<file path="config.mk">
export PLATFORM = ihp-sg13g2
export DESIGN_NAME = hazard_unit_param
export DESIGN_NICKNAME = d
export VERILOG_FILES = /design/src/rtl/hazard_pkg.sv /design/src/rtl/sat_counter.sv /design/src/rtl/hazard_unit_param.sv
export SDC_FILE = /design/constraint.sdc
export NUM_CORES = 1
export LEC_CHECK = 0
export BUFFER_PORTS_ARGS = -buffer_cell sg13g2_buf_2
export CAP_MARGIN = 0
export CORE_UTILIZATION = 50
export DETAILED_ROUTE_END_ITERATION = 16
export PLACE_DENSITY_LB_ADDON = 0.1
export SYNTH_ARGS = -nofsm -noshare
export SYNTH_HDL_FRONTEND = slang
export SYNTH_SLANG_ARGS = --single-unit
</file>
<file path="constraint.sdc">
create_clock -name clk -period 3.2 [get_ports clk]
set_input_delay 0.32 -clock clk [delete_from_list [all_inputs] [get_ports clk]]
set_output_delay 0.32 -clock clk [all_outputs]
set_load 0.05 [all_outputs]
</file>
<file path="src/rtl/hazard_pkg.sv">
// ============================================================================
// hazard_pkg : shared types and counter-index helpers for hazard_unit_param
// Revision   : 1.0
// ============================================================================
`default_nettype none

package hazard_pkg;

    typedef enum logic [1:0] {
        TS_IDLE  = 2'd0,
        TS_DRAIN = 2'd1,
        TS_ACK   = 2'd2
    } ts_state_e;

    // Counters 0..n-1 track per-stage stall requests; the event counters follow.
    function automatic int ctr_redirect(input int n);
        return n;
    endfunction

    function automatic int ctr_ts(input int n);
        return n + 1;
    endfunction

    function automatic int ctr_drain(input int n);
        return n + 2;
    endfunction

endpackage

`default_nettype wire

</file>
<file path="src/rtl/sat_counter.sv">
// ============================================================================
// sat_counter : up-counter that sticks at all-ones, clear has priority
// Revision    : 1.0
// ============================================================================
`default_nettype none

module sat_counter #(
    parameter int CNT_WIDTH = 32
) (
    input  logic                 clk,
    input  logic                 rst_n,
    input  logic                 inc,
    input  logic                 clr,
    output logic [CNT_WIDTH-1:0] count
);

    always_ff @(posedge clk or negedge rst_n) begin
        if (!rst_n) begin
            count <= '0;
        end else if (clr) begin
            count <= '0;
        end else if (inc && (count != {CNT_WIDTH{1'b1}})) begin
            count <= count + CNT_WIDTH'(1);
        end
    end

endmodule

`default_nettype wire

</file>
<file path="src/rtl/hazard_unit_param.sv">
// ============================================================================
// hazard_unit_param : N-stage stall/flush/redirect controller with draining
//                     thread switch and saturating performance counters
// Revision          : 1.0
// ============================================================================
`default_nettype none

module hazard_unit_param
    import hazard_pkg::*;
#(
    parameter int NUM_STAGES = 5,
    parameter int ADDR_WIDTH = 32,
    parameter int CNT_WIDTH  = 32,
    parameter int SEL_WIDTH  = $clog2(NUM_STAGES + 3)
) (
    input  logic                             clk,
    input  logic                             rst_n,
    input  logic [NUM_STAGES-1:0]            stall_req,
    input  logic [NUM_STAGES-1:0]            redirect_req,
    input  logic [NUM_STAGES*ADDR_WIDTH-1:0] redirect_pc,
    output logic [NUM_STAGES-1:0]            redirect_ack,
    input  logic                             ts_req,
    input  logic [ADDR_WIDTH-1:0]            ts_pc,
    output logic                             ts_ack,
    output logic [NUM_STAGES-1:0]            stall,
    output logic [NUM_STAGES-1:0]            flush,
    output logic                             load_pc_we,
    output logic [ADDR_WIDTH-1:0]            load_pc_addr,
    input  logic [SEL_WIDTH-1:0]             ctr_sel,
    input  logic                             ctr_clear,
    output logic [CNT_WIDTH-1:0]             ctr_rdata
);

    localparam int NUM_CTRS     = NUM_STAGES + 3;
    localparam int IDX_W        = $clog2(NUM_STAGES);
    localparam int CTR_REDIRECT = ctr_redirect(NUM_STAGES);
    localparam int CTR_TS       = ctr_ts(NUM_STAGES);
    localparam int CTR_DRAIN    = ctr_drain(NUM_STAGES);

    ts_state_e              r_state;
    ts_state_e              w_state_next;
    logic [IDX_W-1:0]       r_drain_cnt;
    logic [IDX_W-1:0]       w_drain_cnt_next;
    logic [ADDR_WIDTH-1:0]  r_ts_pc;
    logic [ADDR_WIDTH-1:0]  w_ts_pc_next;

    logic [NUM_STAGES-1:0]  w_ds;
    logic                   w_win_valid;
    logic [IDX_W-1:0]       w_win_idx;
    logic [ADDR_WIDTH-1:0]  w_win_pc;
    logic                   w_accept;

    logic [NUM_CTRS-1:0]    w_ctr_inc;
    logic [CNT_WIDTH-1:0]   w_ctr_val [NUM_CTRS];
    logic [CNT_WIDTH-1:0]   w_sel_val;

    // A stage is held whenever it or anything older cannot complete.
    always_comb begin
        w_ds = '0;
        for (int k = 0; k < NUM_STAGES; k++) begin
            w_ds[k] = |(stall_req >> k);
        end
    end

    // Ascending scan: the last qualifying stage seen is the oldest one.
    always_comb begin
        w_win_valid = 1'b0;
        w_win_idx   = '0;
        w_win_pc    = '0;
        for (int r = 0; r < NUM_STAGES; r++) begin
            if (redirect_req[r] && !w_ds[r]) begin
                w_win_valid = 1'b1;
                w_win_idx   = IDX_W'(r);
                w_win_pc    = redirect_pc[r*ADDR_WIDTH +: ADDR_WIDTH];
            end
        end
    end

    assign w_accept = rst_n && (r_state == TS_IDLE) && w_win_valid;

    always_comb begin
        stall        = w_ds;
        flush        = '0;
        redirect_ack = '0;
        load_pc_we   = 1'b0;
        load_pc_addr = '0;
        ts_ack       = 1'b0;

        for (int k = 1; k < NUM_STAGES; k++) begin
            flush[k] = w_ds[k-1] & ~w_ds[k];
        end

        if (w_accept) begin
            redirect_ack[w_win_idx] = 1'b1;
            load_pc_we              = 1'b1;
            load_pc_addr            = w_win_pc;
            for (int k = 0; k < NUM_STAGES; k++) begin
                if (k <= int'(w_win_idx)) begin
                    stall[k] = 1'b0;
                    if (k >= 1) begin
                        flush[k] = 1'b1;
                    end
                end
            end
        end

        case (r_state)
            TS_DRAIN: begin
                stall[0] = 1'b1;
                flush[1] = 1'b1;
            end
            TS_ACK: begin
                ts_ack       = 1'b1;
                load_pc_we   = 1'b1;
                load_pc_addr = r_ts_pc;
                stall[0]     = 1'b0;
                flush[1]     = 1'b1;
            end
            default: ;
        endcase

        if (!rst_n) begin
            stall        = '0;
            flush        = {{(NUM_STAGES-1){1'b1}}, 1'b0};
            redirect_ack = '0;
            load_pc_we   = 1'b0;
            load_pc_addr = '0;
            ts_ack       = 1'b0;
        end
    end

    always_comb begin
        w_state_next     = r_state;
        w_drain_cnt_next = r_drain_cnt;
        w_ts_pc_next     = r_ts_pc;
        case (r_state)
            TS_IDLE: begin
                if (ts_req) begin
                    w_state_next     = TS_DRAIN;
                    w_drain_cnt_next = IDX_W'(NUM_STAGES - 1);
                    w_ts_pc_next     = ts_pc;
                end
            end
            TS_DRAIN: begin
                // The cycle in which the count reaches zero is the last drain cycle.
                if (!w_ds[0] && (r_drain_cnt != '0)) begin
                    w_drain_cnt_next = r_drain_cnt - IDX_W'(1);
                end
                if (w_drain_cnt_next == '0) begin
                    w_state_next = TS_ACK;
                end
            end
            TS_ACK: begin
                w_state_next = TS_IDLE;
            end
            default: begin
                w_state_next = TS_IDLE;
            end
        endcase
    end

    always_ff @(posedge clk or negedge rst_n) begin
        if (!rst_n) begin
            r_state     <= TS_IDLE;
            r_drain_cnt <= '0;
            r_ts_pc     <= '0;
        end else begin
            r_state     <= w_state_next;
            r_drain_cnt <= w_drain_cnt_next;
            r_ts_pc     <= w_ts_pc_next;
        end
    end

    always_comb begin
        w_ctr_inc                        = '0;
        w_ctr_inc[NUM_STAGES-1:0]        = stall_req;
        w_ctr_inc[CTR_REDIRECT]          = w_accept;
        w_ctr_inc[CTR_TS]                = (r_state == TS_ACK);
        w_ctr_inc[CTR_DRAIN]             = (r_state == TS_DRAIN);
    end

    for (genvar i = 0; i < NUM_CTRS; i++) begin : g_ctr
        sat_counter #(
            .CNT_WIDTH (CNT_WIDTH)
        ) u_sat_counter (
            .clk   (clk),
            .rst_n (rst_n),
            .inc   (w_ctr_inc[i]),
            .clr   (ctr_clear),
            .count (w_ctr_val[i])
        );
    end

    // Indices beyond the last counter fall through to zero.
    always_comb begin
        w_sel_val = '0;
        for (int i = 0; i < NUM_CTRS; i++) begin
            if (ctr_sel == SEL_WIDTH'(i)) begin
                w_sel_val = w_ctr_val[i];
            end
        end
    end

    always_ff @(posedge clk or negedge rst_n) begin
        if (!rst_n) begin
            ctr_rdata <= '0;
        end else begin
            ctr_rdata <= w_sel_val;
        end
    end

endmodule

`default_nettype wire

</file>
* After elaboration in Yosys (flattened, before gate mapping)
Cells that the tools add are included.
** Storage, ports and cells
- Output and inout port bits :: 81
- Bits in registers :: 325
- Memories :: 0
- Memory bits (writable) :: 0
- Bits in read-only memories :: 0
- Latch bits :: 0
- Word-level logic and storage cells :: 168
** Cells by class
- Shifts and indexed selects :: 0
- Mux-type cells :: 71
- Div/mod/pow operators :: 0
- $mul :: 0
- Add/sub/neg operators :: 9
- Equal/unequal tests :: 19
- Magnitude comparators :: 6
- Bitwise gates (word level) :: 8
- Reduce and logical (&&, ||, !) cells :: 43
** Operator list (number)
- 32-bit two-way mux :: 32
- 32-bit by 1-bit adder with 32-bit output (second input constant) :: 8
- 32-bit != test (second input constant) :: 8
- 5-bit two-way mux :: 5
- 1-bit two-way mux :: 21
- 3-bit two-way mux :: 6
- 2-bit nonzero test :: 9
- 1-bit logical AND :: 17
- 3-bit == test (second input constant) :: 4
- 3-bit by 2-bit == test with 1-bit output (second input constant) :: 2
- 2-bit by 3-bit <= comparator with 1-bit output (first input constant) :: 2
- 3-bit logical NOT :: 2
- 3-bit case mux with 2 select lines :: 1
- 2-bit AND reduction :: 3
- 1-bit logical NOT :: 5
- 5-bit OR reduction :: 1
- 1-bit AND :: 4
- 3-bit by 4-bit less-than comparator with 1-bit output (second input constant) :: 1
- 2-bit two-way mux :: 2
- 4-bit two-way mux :: 1
- 2-bit != test (second input constant) :: 2
- 1-bit NOT :: 4
- 2-bit case mux with 2 select lines :: 1
- 2-bit OR reduction :: 2
- other kinds (13) :: 13

* Longest topological paths before layout
Gate-level depths: netlist of run 1.
- Depth after elaboration :: 13
- Gate-level depth with buffers :: 10
- Mapped depth without buffers :: 5

* Modules after synthesis
Synthesis of run 1 repeated with hierarchy kept, for this count alone.
** Second synthesis, totals
- Cells, all modules :: 2205
- Area, all modules :: 36298.5 um2
** By module, submodules not included
- sat_counter :: area an instance 3155.2 um2, times used 8, cells each 190
- hazard_unit_param :: area an instance 11056.6 um2, times used 1, cells each 685

* Worst setup path after synthesis of run 1
No wires, ideal clock.
- Path kind :: input -> output
- From :: input stall_req[4]
- To :: output redirect_ack[1]
- Buffers on the path :: 4
- Data arrival time :: 1683 ps
- Path slack :: 1197 ps
- Cell stages on the path :: 8
- Cells stage by stage :: buf_2 > or4_1 > buf_2 > nor2_1 > buf_2 > buf_2 > inv_1 > nor4_1
** Between the ends
- Word-level cells in the longest chain between the ends :: 13
- Elaborated cells between the ends (all ways) :: 31
** Ends and longest elaborated chain
- start: declaration :: RTL line hazard_unit_param.sv:18 : input logic [NUM_STAGES-1:0] stall_req,
- 4-bit OR reduction :: RTL line hazard_unit_param.sv:61 : w_ds[k] = |(stall_req >> k);
- 1-bit logical NOT :: RTL line hazard_unit_param.sv:71 : if (redirect_req[r] && !w_ds[r]) begin
- 1-bit logical AND :: RTL line hazard_unit_param.sv:71
- 1-bit two-way mux :: RTL line hazard_unit_param.sv:71
- 3-bit two-way mux (3 in a row) :: RTL line hazard_unit_param.sv:71
- 3-bit by 4-bit less-than comparator with 1-bit output (not written as such) or 3-bit by 1-bit greater-or-equal comparator with 1-bit output (tied branches) :: RTL line hazard_unit_param.sv:94 : redirect_ack[w_win_idx] = 1'b1;
- 1-bit logical AND (not written as such) :: RTL line hazard_unit_param.sv:94
- 1-bit two-way mux (not written as such) :: RTL line hazard_unit_param.sv:94
- 1-bit demux with 3-bit select :: RTL line hazard_unit_param.sv:94
- 5-bit two-way mux (*) :: RTL line hazard_unit_param.sv:93 : if (w_accept) begin
- 5-bit two-way mux (*) :: RTL line hazard_unit_param.sv:122 : if (!rst_n) begin
- end: declaration :: RTL line hazard_unit_param.sv:21 : output logic [NUM_STAGES-1:0] redirect_ack,
Mark *: on every way between the ends. The rest lies on a longest branch, timed or not.

* Final worst setup path of run 1
- From :: input stall_req[4]
- To :: output load_pc_addr[20]
** Between the ends
- Word-level cells in the longest chain between the ends :: 12
- Elaborated cells between the ends (all ways) :: 28
** Ends and longest elaborated chain
- 5-bit OR reduction :: RTL line hazard_unit_param.sv:61
- 1-bit logical NOT :: RTL line hazard_unit_param.sv:71
- 1-bit logical AND :: RTL line hazard_unit_param.sv:71
- 1-bit two-way mux (5 in a row) :: RTL line hazard_unit_param.sv:71
- 1-bit logical AND :: RTL line hazard_unit_param.sv:79 : assign w_accept = rst_n && (r_state == TS_IDLE) && w_win_valid;
- 32-bit two-way mux (*) :: RTL line hazard_unit_param.sv:93
- 32-bit two-way mux (*) :: RTL line hazard_unit_param.sv:107 : case (r_state)
- 32-bit two-way mux (*) :: RTL line hazard_unit_param.sv:122
- end: declaration :: RTL line hazard_unit_param.sv:28 : output logic [ADDR_WIDTH-1:0] load_pc_addr,
Marked as above.

==> results of run 1 <==
==> worst max-delay path: cells and delay by family <==
family                 cells  cell delay (ns)
buffers and inverters      5             0.84
AND/OR/NAND/NOR            2             0.68
AO/OA/AOI/OAI              3             0.33
==> cells by family after synthesis <==
kind of cell | after synthesis
simple gates | 1013
buf+inv | 516
compound gates | 498
flops | 325
mux | 165
xor+xnor | 11
other cells | 1
==> synth_stat cells (all sizes together) <==
library cell,number
nor2,233
nand2,96
tielo,1
nor2b,96
and2,51
or2,16
buf,424
a21o,36
and4,36
a21oi,124
xnor2,10
a22oi,195
mux2,165
or3,61
and3,32
o21ai,134
nand3b,9
or4,8
inv,92
nor3,115
xor2,1
a221oi,9
nand3,86
nor4,61
dfrbpq,325
nand2b,11
nand4,102
==> registers in the layout, summed over array words and instances (netlist names) <==
| name | cells |
|---|---|
| g_ctr.u_sat_counter.count | 256 |
| r_ts_pc | 32 |
| r_drain_cnt | 3 |
| r_state | 2 |
| ctr_rdata | 32 |
==> final timing paths <==
check | from | endpoint
worst max-delay path | stall_req[4] | load_pc_addr[20]
worst min-delay path | ts_pc[10] | r_ts_pc[10]
worst max register to register | g_ctr[7].u_sat_counter.count[16] | g_ctr[7].u_sat_counter.count[27]
worst min register to register | g_ctr[0].u_sat_counter.count[1] | g_ctr[0].u_sat_counter.count[1]
max in group asynchronous | rst_n | g_ctr[2].u_sat_counter.count[20]
min in group asynchronous | rst_n | g_ctr[2].u_sat_counter.count[5]
==> cell type report <==
cell class | instances | area share
antenna | 1 | 0.000132
clock buffer | 58 | 0.0587
inverter | 92 | 0.0122
multi-input combinational | 1687 | 0.437
sequential | 325 | 0.387
tie | 1 | 0.000177
timing repair buffer | 518 | 0.104
==> routing by layer <==
layer	global-route usage	routed length [um]	up-vias
Metal1	-	-	9354
Metal2	0.303	46500	9341
Metal3	0.208	44900	853
Metal4	0.0103	6490	14
Metal5	0	55	-
==> where the power goes <==
part	internal (W)	total [W]	switching (W)
clock	0.00239	0.00365	0.00126
combinational	0.000407	0.00102	0.000609
sequential	0.00585	0.00599	0.000148
total	0.00865	0.0107	0.00201
==> per-stage QoR <==
stage	util	setup slack (ns)
global placement	0.515	0.830
floorplan	-	1.20
CTS	0.547	0.773
finish	0.547	0.699
detailed placement	0.515	0.773
global route	0.547	0.580
==> out/qor.yml, run 1 <==
finish:
  area_growth_pct: 7.60
  area.sequential_um2: 15900
  layout_common_cells: "dfrbpq_1 (325), buf_2 (289), nor2_1 (230)"
  drive_gt1_frac: 0.141
  layout.filler_cells: 4150
  final_nets: 2884
  finalNonFillerCells: 2682
  design_area_um2: 41100
  mostFrequentLayoutCell: "dfrbpq_1"
  multi_input_area_um2: 18000
floorplanning:
  die_h_um: 311
  fp.dieW_um: 311
  fp-row-count: 72
  core_area_um2: 75100
  io_pins: 290
  tap_cells: 0
  initial_core_util: 0.508
  die_area_um2: 97000
worst_hold_path:
  min_path_type: "in2reg"
  worstHoldPathCells: 2
critical_path:
  cp.arrival_ns: 2.18
  slowest_stage: "nor3_1"
  worst-path-max-fanout: 8
  critPathKind: "in2out"
  cp_data_required_time_ns: 2.88
  critPathMaxStageDelay_ns: 0.41
  rrSetupSlack_ns: 0.94
  cp-end-kind: "output pin"
  rr_worst_depth: 5
  start_kind: "input port"
  crit_chain: "buf_2, buf_1, or4_1, nor3_1, buf_1, buf_1, a22oi_1, a21o_1, o21ai_1, buf_2"
  crit_top_cell: "buf_1"
synth:
  yosys.area.top_type: "dfrbpq_1"
  synthMuxAreaShare: 0.0784
  synth_seq_cells: 325
  synthDistinctLibCells: 37
  syn_area_per_cell_um2: 15.1
  yosys.area.top_type_share: 0.417
  synth_xor_xnor_area_share: 0.00418
  synth_warnings: 1
  synth_comb_area_leader: "simple AND/OR/NAND/NOR gates"
  syn_nets: 2738
  synth_compound_area_frac: 0.132
  synth_cells: 2529
  yosys.area_share.simple: 0.255
  synth_area_um2: 38200
  synth_area_leaders: "dfrbpq_1 (42%), mux2_1 (7.8%), a22oi_1 (5.5%)"
  seq_area_frac_synth: 0.417
clocking:
  path_clk_slew_ns: 0.03
  cts_tree: "built"
  postCtsHoldBufs: 0
  ctsResizeCount: 0
  cts_num_sinks: 325
  cts_buffer_depth: 3
  htreeDepth: 3
  clock_latency_ns: 0.34
  cts_buffers: 50
  root_buffer: "buf_8"
  cts_setup_buffers: 0
timing:
  whs_ns: 0.182
  fin_tns_setup_ns: 0
  post-route-period-util: 0.782
  drv_slew: 0
  fanout_violations: 0
  relSlewSlack: 0.692
  fmaxAchievable_ghz: 0.400
  skew_ns: 0.0195
  hold_violations: 0
  worst_slew_pin_slew_ns: 0.772
  min_period_ns: 2.50
  finalSetupViolCount: 0
  grt_setup_unrepaired: "no"
route:
  drt_wl_total_mm: 97.9
  dr.pass1.iters: 5
  vias: 19562
  wl_per_cell_um: 36.5
  routed_via_density: 7.29
  first_iter_violations: 1575
  antenna_left: 0
  drc: 0
global_route:
  grt_first_pass_wirelength_mm: 144
  grt_max_degree: 9
  grt-ovfl-total: 0
  antenna_found_initial: 1
  first_global_vias: 19205
  grtUsageTotal: 0.128
placement:
  portBuffers: 288
  post_dp_cell_area_um2: 38700
  hpwl_mm: 79.5
  gp_congestion: 0.668
  placed_cells: 2623
pwr:
  vdd_ir_drop_max_mv: 5.80
  finalPower_w: 0.0107
  p_leak_nw: 2350
  p_per_area_nw_per_um2: 259
outcome:
  status: "complete, no violations"
run:
  cap_violations: 0
Power figures use the tool's default switching activity.
==> run 2, diff against run 1 <==
--- a/config.mk
+++ b/config.mk
@@ -5,6 +5,7 @@
 export SDC_FILE = /design/constraint.sdc
 export NUM_CORES = 1
 export LEC_CHECK = 0
+export ABC_AREA = 1
 export BUFFER_PORTS_ARGS = -buffer_cell sg13g2_buf_2
 export CAP_MARGIN = 0
 export CORE_UTILIZATION = 50
==> constraint.sdc (replaced) <==
create_clock -name clk -period 2.1 [get_ports clk]
set_input_delay 0.21 -clock clk [delete_from_list [all_inputs] [get_ports clk]]
set_output_delay 0.21 -clock clk [all_outputs]
set_load 0.05 [all_outputs]
==> out/qor.yml, run 2 <==
timing:
  grt_setup_unrepaired: "yes"
  finalSetupViolCount: 239
  drv_slew: 0
  fanout_violations: 0
  post-route-period-util: 1.10
  skew_ns: 0.0127
  hold_violations: 0
  worst_slew_pin_slew_ns: 0.797
  relSlewSlack: 0.682
  fmaxAchievable_ghz: 0.434
  min_period_ns: 2.30
  setup_ws_ns: -0.203
placement:
  portBuffers: 288
  placed_cells: 3276
  gp_congestion: 0.651
  hpwl_mm: 85.9
finish:
  mostFrequentLayoutCell: "buf_1"
  utilization: 0.678
  largest_reg_flops: 256
  finalNonFillerCells: 3623
  area_growth_pct: 34.1
  regMostFlops: "g_ctr.u_sat_counter.count"
  drive_gt1_frac: 0.253
  layout_common_cells: "buf_1 (628), buf_2 (362), nand2_1 (325)"
  top_regs: "g_ctr.u_sat_counter.count: 256 flops, ctr_rdata: 32 flops, r_ts_pc: 32 flops"
  final_nets: 3826
  diodes: 0
synth:
  synthDistinctLibCells: 32
  syn_nets: 2909
  synth_warnings: 1
  synth_seq_cells: 325
  seq_area_frac_synth: 0.434
  synth_area_leaders: "dfrbpq_1 (43%), nand2_1 (7.8%), nor2_1 (5.9%)"
  synth_cells: 2700
  synth_most_common_cell: "nand2_1"
  yosys-top-cells-count: "nand2_1 (395), dfrbpq_1 (325), nor2_1 (300), inv_1 (285), nand3_1 (229)"
  syn_area_per_cell_um2: 13.6
  synth_area_um2: 36700
  yosys.area.top_type: "dfrbpq_1"
  synthFlopType: "dfrbpq_1"
  yosys.area.top_type_share: 0.434
outcome:
  status: "finished with violations"
  violations: "negative setup slack"
clocking:
  cts_buffers: 50
  cts_num_sinks: 325
  root_buffer: "buf_8"
  cts_buffer_depth: 3
  postCtsHoldBufs: 0
  path_clk_slew_ns: 0.03
  cts_tree: "built"
  clock_latency_ns: 0.34
  htreeDepth: 3
run:
  cap_violations: 0
route:
  routed_via_density: 6.36
  dr.pass1.iters: 5
  vias: 23035
  drc: 0
  drt_wl_total_mm: 112
  antenna_left: 0
  first_iter_violations: 1727
  wl_per_cell_um: 30.8
critical_path:
  start_kind: "flop"
  critPathKind: "reg2reg"
  crit_chain: "nand2_2, nor2b_2, nand4_1, buf_4, nor3_2, nand4_1, buf_2, nor3_2, nand4_1, nor3_2, nand4_1, nand2_2, buf_2, buf_8, buf_16, nor2_2, nor2_2, nor2_1"
  cp_data_required_time_ns: 2.32
  cp_num_buf_inv: 5
  cp.arrival_ns: 2.52
  cp-end-kind: "flop"
  slowest_stage: "nand4_1"
  crit_top_cell: "nand4_1"
  worst-path-max-fanout: 7
  critPathTopFamily: "simple AND/OR/NAND/NOR gates"
  critPathMaxStageDelay_ns: 0.20
floorplanning:
  core_area_um2: 72500
  tap_cells: 0
  initial_core_util: 0.506
  die_area_um2: 93500
  fp-row-count: 71
  die_h_um: 306
  io_pins: 290
  fp.dieW_um: 306
global_route:
  grt-ovfl-total: 0
  grt_first_pass_wirelength_mm: 163
  first_global_vias: 22241
  grt_max_degree: 9
  antenna_found_initial: 0
  grtUsageTotal: 0.150
pwr:
  p_leak_nw: 1800
  p_per_area_nw_per_um2: 345
  finalPower_w: 0.0170
  vdd_ir_drop_max_mv: 11.2
worst_hold_path:
  min_path_type: "in2reg"
run 2: cell types whose count changed in the layout (fill, tap and decap cells not counted), moves of 66 or more:
cell	before	now
nand3_1	86	229
nand2_1	96	325
nor3_1	103	9
buf_8	10	76
nand2b_1	11	79
nor2_2	3	101
mux2_1	165	50
buf_1	229	628
buf_2	289	362
inv_1	92	274
nor2b_1	95	16
nand2_2	0	103
run 2: layer usage:
| metal | track usage | vias to the layer above | wire length, um |
|---|---|---|---|
| Metal5 | 0.00173 | - | 575 |
| Metal4 | 0.00751 | 38 | 7690 |
| Metal3 | 0.250 | 1136 | 50800 |
| Metal2 | 0.349 | 10812 | 52600 |
| Metal1 | - | 11049 | - |
run 2: kinds of logic (layout without fill, tap and decap cells):
kind of cell	count (synthesis)	in the layout	share of synthesized area
simple gates	1290	1290	0.304
xor+xnor	13	13	0.00515
mux	50	50	0.0247
compound gates	490	490	0.128
flops	325	325	0.434
buf+inv	531	1454	0.103
other cells	1	1	0.000198
run 2: power breakdown:
part | total (W) | internal [W] | switching [W]
Clock | 0.00559 | 0.00365 | 0.00194
Sequential | 0.00906 | 0.00891 | 0.000158
Combinational | 0.00231 | 0.00111 | 0.00120
run 2: through the flow:
stage	hold WS (ns)	setup TNS [ns]	setup WS [ns]	cell area [um2]
after global routing	0.0141	-56.80	-0.344	49200
after floorplan	0.272	0	0.0750	36700
final	0.0623	-19.94	-0.203	49200
after global placement	0.289	-19.03	-0.216	41700
after CTS	0.0335	-6.96	-0.104	47200
after detailed placement	0.294	-25.93	-0.263	41700
run 2: layout make-up:
cell class,instances,area (um2)
Fill cell,3572,23300
Multi-Input combinational cell,1843,18000
Sequential cell,325,16000
Timing Repair Buffer,1108,11100
Clock buffer,58,2410
Inverter,288,1640
Tie cell,1,7.26
run 2: worst paths after layout:
kind	from	endpoint	slack (ns)	cells after the start
max in group asynchronous	rst_n	g_ctr[7].u_sat_counter.count[28]	0.54	7
max reg2reg	g_ctr[7].u_sat_counter.count[0]	g_ctr[7].u_sat_counter.count[4]	-0.20	18
max	g_ctr[7].u_sat_counter.count[0]	g_ctr[7].u_sat_counter.count[4]	-0.20	18
min in group asynchronous	rst_n	g_ctr[1].u_sat_counter.count[2]	0.17	1
min reg2reg	g_ctr[5].u_sat_counter.count[8]	g_ctr[5].u_sat_counter.count[8]	0.30	2
min	ts_pc[14]	r_ts_pc[14]	0.06	2
run 2: worst register-to-register path: cells and delay by family (launching register included):
family                 cells  stage delay (ns)
flip-flops                 1             0.19
AND/OR/NAND/NOR           13             1.47
buffers and inverters      5             0.53
run 2: repair_timing:
| item | in CTS | in global routing |
|---|---|---|
| gates resized for setup | 213 | 273 |
| hold endpoints to repair | 0 | 0 |
| endpoints found under the setup margin | 228 | 271 |
| pin swaps | 84 | 195 |
| setup buffers | 251 | 95 |
==> run 3, diff against run 2 <==
--- a/config.mk
+++ b/config.mk
@@ -8,7 +8,9 @@
 export ABC_AREA = 1
 export BUFFER_PORTS_ARGS = -buffer_cell sg13g2_buf_2
 export CAP_MARGIN = 0
-export CORE_UTILIZATION = 50
+export CELL_PAD_IN_SITES_DETAIL_PLACEMENT = 1
+export CELL_PAD_IN_SITES_GLOBAL_PLACEMENT = 1
+export CORE_UTILIZATION = 41
 export DETAILED_ROUTE_END_ITERATION = 16
 export PLACE_DENSITY_LB_ADDON = 0.1
 export SYNTH_ARGS = -nofsm -noshare
==> out/qor.yml, run 3 (synthesis gave the netlist of run 2 again) <==
floorplanning:
  io_pins: 290
  initial_core_util: 0.417
  fp-row-count: 78
  die_h_um: 334
  fp.dieW_um: 334
  tap_cells: 0
  core_area_um2: 88000
  die_area_um2: 112000
run:
  cap_violations: 0
pwr:
  p_per_area_nw_per_um2: 355
  pwr-share-seq: 0.517
  p_sw_w: 0.00352
  clkPwrFrac: 0.346
  finalPower_w: 0.0175
  swShare: 0.201
  p_leak_nw: 2370
  vdd_ir_drop_max_mv: 26.8
  p_int_w: 0.0140
  p_comb_frac: 0.137
critical_path:
  cp_num_buf_inv: 10
  crit_top_cell: "buf_2"
  critPathTopFamily: "simple AND/OR/NAND/NOR gates"
  worst-path-max-fanout: 8
  start_kind: "flop"
  cp-end-kind: "flop"
  slowest_stage: "dfrbpq_2"
  rrSetupSlack_ns: -0.29
  timing.rr.end: "g_ctr[5].u_sat_counter.count[3]"
  path_depth: 22
  r2r_start: "g_ctr[5].u_sat_counter.count[0]"
  cp.arrival_ns: 2.56
  rr_worst_depth: 22
  critPathLaunch: "g_ctr[5].u_sat_counter.count[0]"
  critPathKind: "reg2reg"
  cp_data_required_time_ns: 2.27
  endpoint: "g_ctr[5].u_sat_counter.count[3]"
  critPathMaxStageDelay_ns: 0.19
  crit_chain: "nand2_2, nor2b_2, buf_2, nand4_1, buf_2, nor3_2, buf_2, nand4_1, buf_2, nor3_2, nand4_1, buf_2, nor3_2, nand4_1, buf_2, nand2_2, buf_8, inv_8, buf_8, buf_16, a21oi_2, nor2_2"
timing:
  fin_tns_setup_ns: -24.88
  fmaxAchievable_ghz: 0.418
  drv_slew: 0
  min_period_ns: 2.39
  grt_setup_unrepaired: "yes"
  relSlewSlack: 0.839
  skew_ns: 0.00815
  finalSetupViolCount: 230
  setup_ws_ns: -0.294
  worst_slew_pin_slew_ns: 0.404
  fanout_violations: 0
  hold_violations: 0
  post-route-period-util: 1.14
clocking:
  cts_num_sinks: 325
  root_buffer: "buf_16"
  cts_buffer_depth: 3
  clock_latency_ns: 0.29
  cts_buffers: 50
  postCtsHoldBufs: 0
  cts_tree: "built"
  path_clk_slew_ns: 0.03
  htreeDepth: 3
route:
  routed_via_density: 6.43
  dr.pass1.iters: 5
  antenna_left: 0
  first_iter_violations: 1578
  drt_wl_total_mm: 131
  vias: 23013
  wl_metal2_mm: 64.9
  drc: 0
  wl_per_cell_um: 36.5
  wl_metal4_mm: 7.48
  wl_metal3_mm: 58.1
global_route:
  grt-ovfl-total: 0
  grt_max_degree: 9
  antenna_found_initial: 0
  grtUsageTotal: 0.144
  first_global_vias: 22742
  grt_first_pass_wirelength_mm: 184
finish:
  largest_reg_flops: 256
  drive_gt1_frac: 0.263
  final_nets: 3782
  regMostFlops: "g_ctr.u_sat_counter.count"
  utilization: 0.561
  top_regs: "g_ctr.u_sat_counter.count: 256 flops, ctr_rdata: 32 flops, r_ts_pc: 32 flops"
  area_growth_pct: 34.7
  mostFrequentLayoutCell: "buf_1"
  design_area_um2: 49400
  layout_common_cells: "buf_1 (567), buf_2 (366), nand2_1 (329)"
placement:
  gp_congestion: 0.572
  portBuffers: 288
  post_dp_cell_area_um2: 42100
  hpwl_mm: 99.7
  dp_slack_ns: -0.426
worst_hold_path:
  min_path_type: "in2reg"
outcome:
  violations: "negative setup slack"
  status: "finished with violations"
==> run 3: changes by cell type in the layout (fill, tap and decap cells not counted), moves of 5 or more <==
cell and delta:
nor2_2 +16, buf_16 +14, buf_1 -61, nor2_1 -16, buf_4 +5, buf_8 -6
==> run 3: metrics by stage <==
stage                     std cells  hold WS (ns)
after floorplan                2700         0.272
after global placement         3326         0.296
after detailed placement       3327         0.296
after CTS                      3515        0.0655
after global routing           3579        0.0669
final                          3581         0.118
==> run 3: worst min path at each step <==
| stage | start | to | slack (ns) | depth (start not counted) |
|---|---|---|---|---|
| 2_1_floorplan | g_ctr[4].u_sat_counter.count[8] | g_ctr[4].u_sat_counter.count[8] | 0.27 | 2 |
| 3_3_place_gp | g_ctr[5].u_sat_counter.count[4] | g_ctr[5].u_sat_counter.count[4] | 0.30 | 2 |
| 3_5_place_dp | r_drain_cnt[2] | r_drain_cnt[2] | 0.30 | 2 |
| 4_1_cts | ts_pc[16] | r_ts_pc[16] | 0.07 | 2 |
| 5_1_grt | ts_pc[16] | r_ts_pc[16] | 0.07 | 2 |
| 6_report | ts_pc[22] | r_ts_pc[22] | 0.12 | 2 |
==> run 3: repair_timing <==
item	4_1_cts	5_1_grt
setup endpoints to repair	260	280
resized for setup	197	323
endpoints found under the hold margin	0	0
setup buffers	135	94
gates cloned	0	0
pin swaps	70	170
==> run 3: power by group through the flow <==
stage	clock (W)	sequential, W	combinational [W]
CTS	0.00603	0.00906	0.00209
finish	0.00607	0.00906	0.00240
detailed placement	0	0.00913	0.00188
floorplan	0	0.00907	0.00105
global placement	0	0.00911	0.00185
global route	0.00627	0.00909	0.00255
==> run 3: layout make-up <==
cell class	instances	area [um2]
inverter	288	1640
multi-input combinational	1843	18100
timing repair buffer	1064	11100
sequential	325	16000
fill	6144	38600
antenna	2	10.9
clock buffer	58	2610
tie	1	7.26
==> run 3: layer usage <==
| layer | global-route usage | up-vias | part of all wire |
|---|---|---|---|
| Metal5 | 0.000429 | - | 0.0014 |
| Metal4 | 0.00930 | 12 | 0.057 |
| Metal3 | 0.233 | 812 | 0.44 |
| Metal2 | 0.346 | 11194 | 0.50 |
| Metal1 | - | 10995 | - |
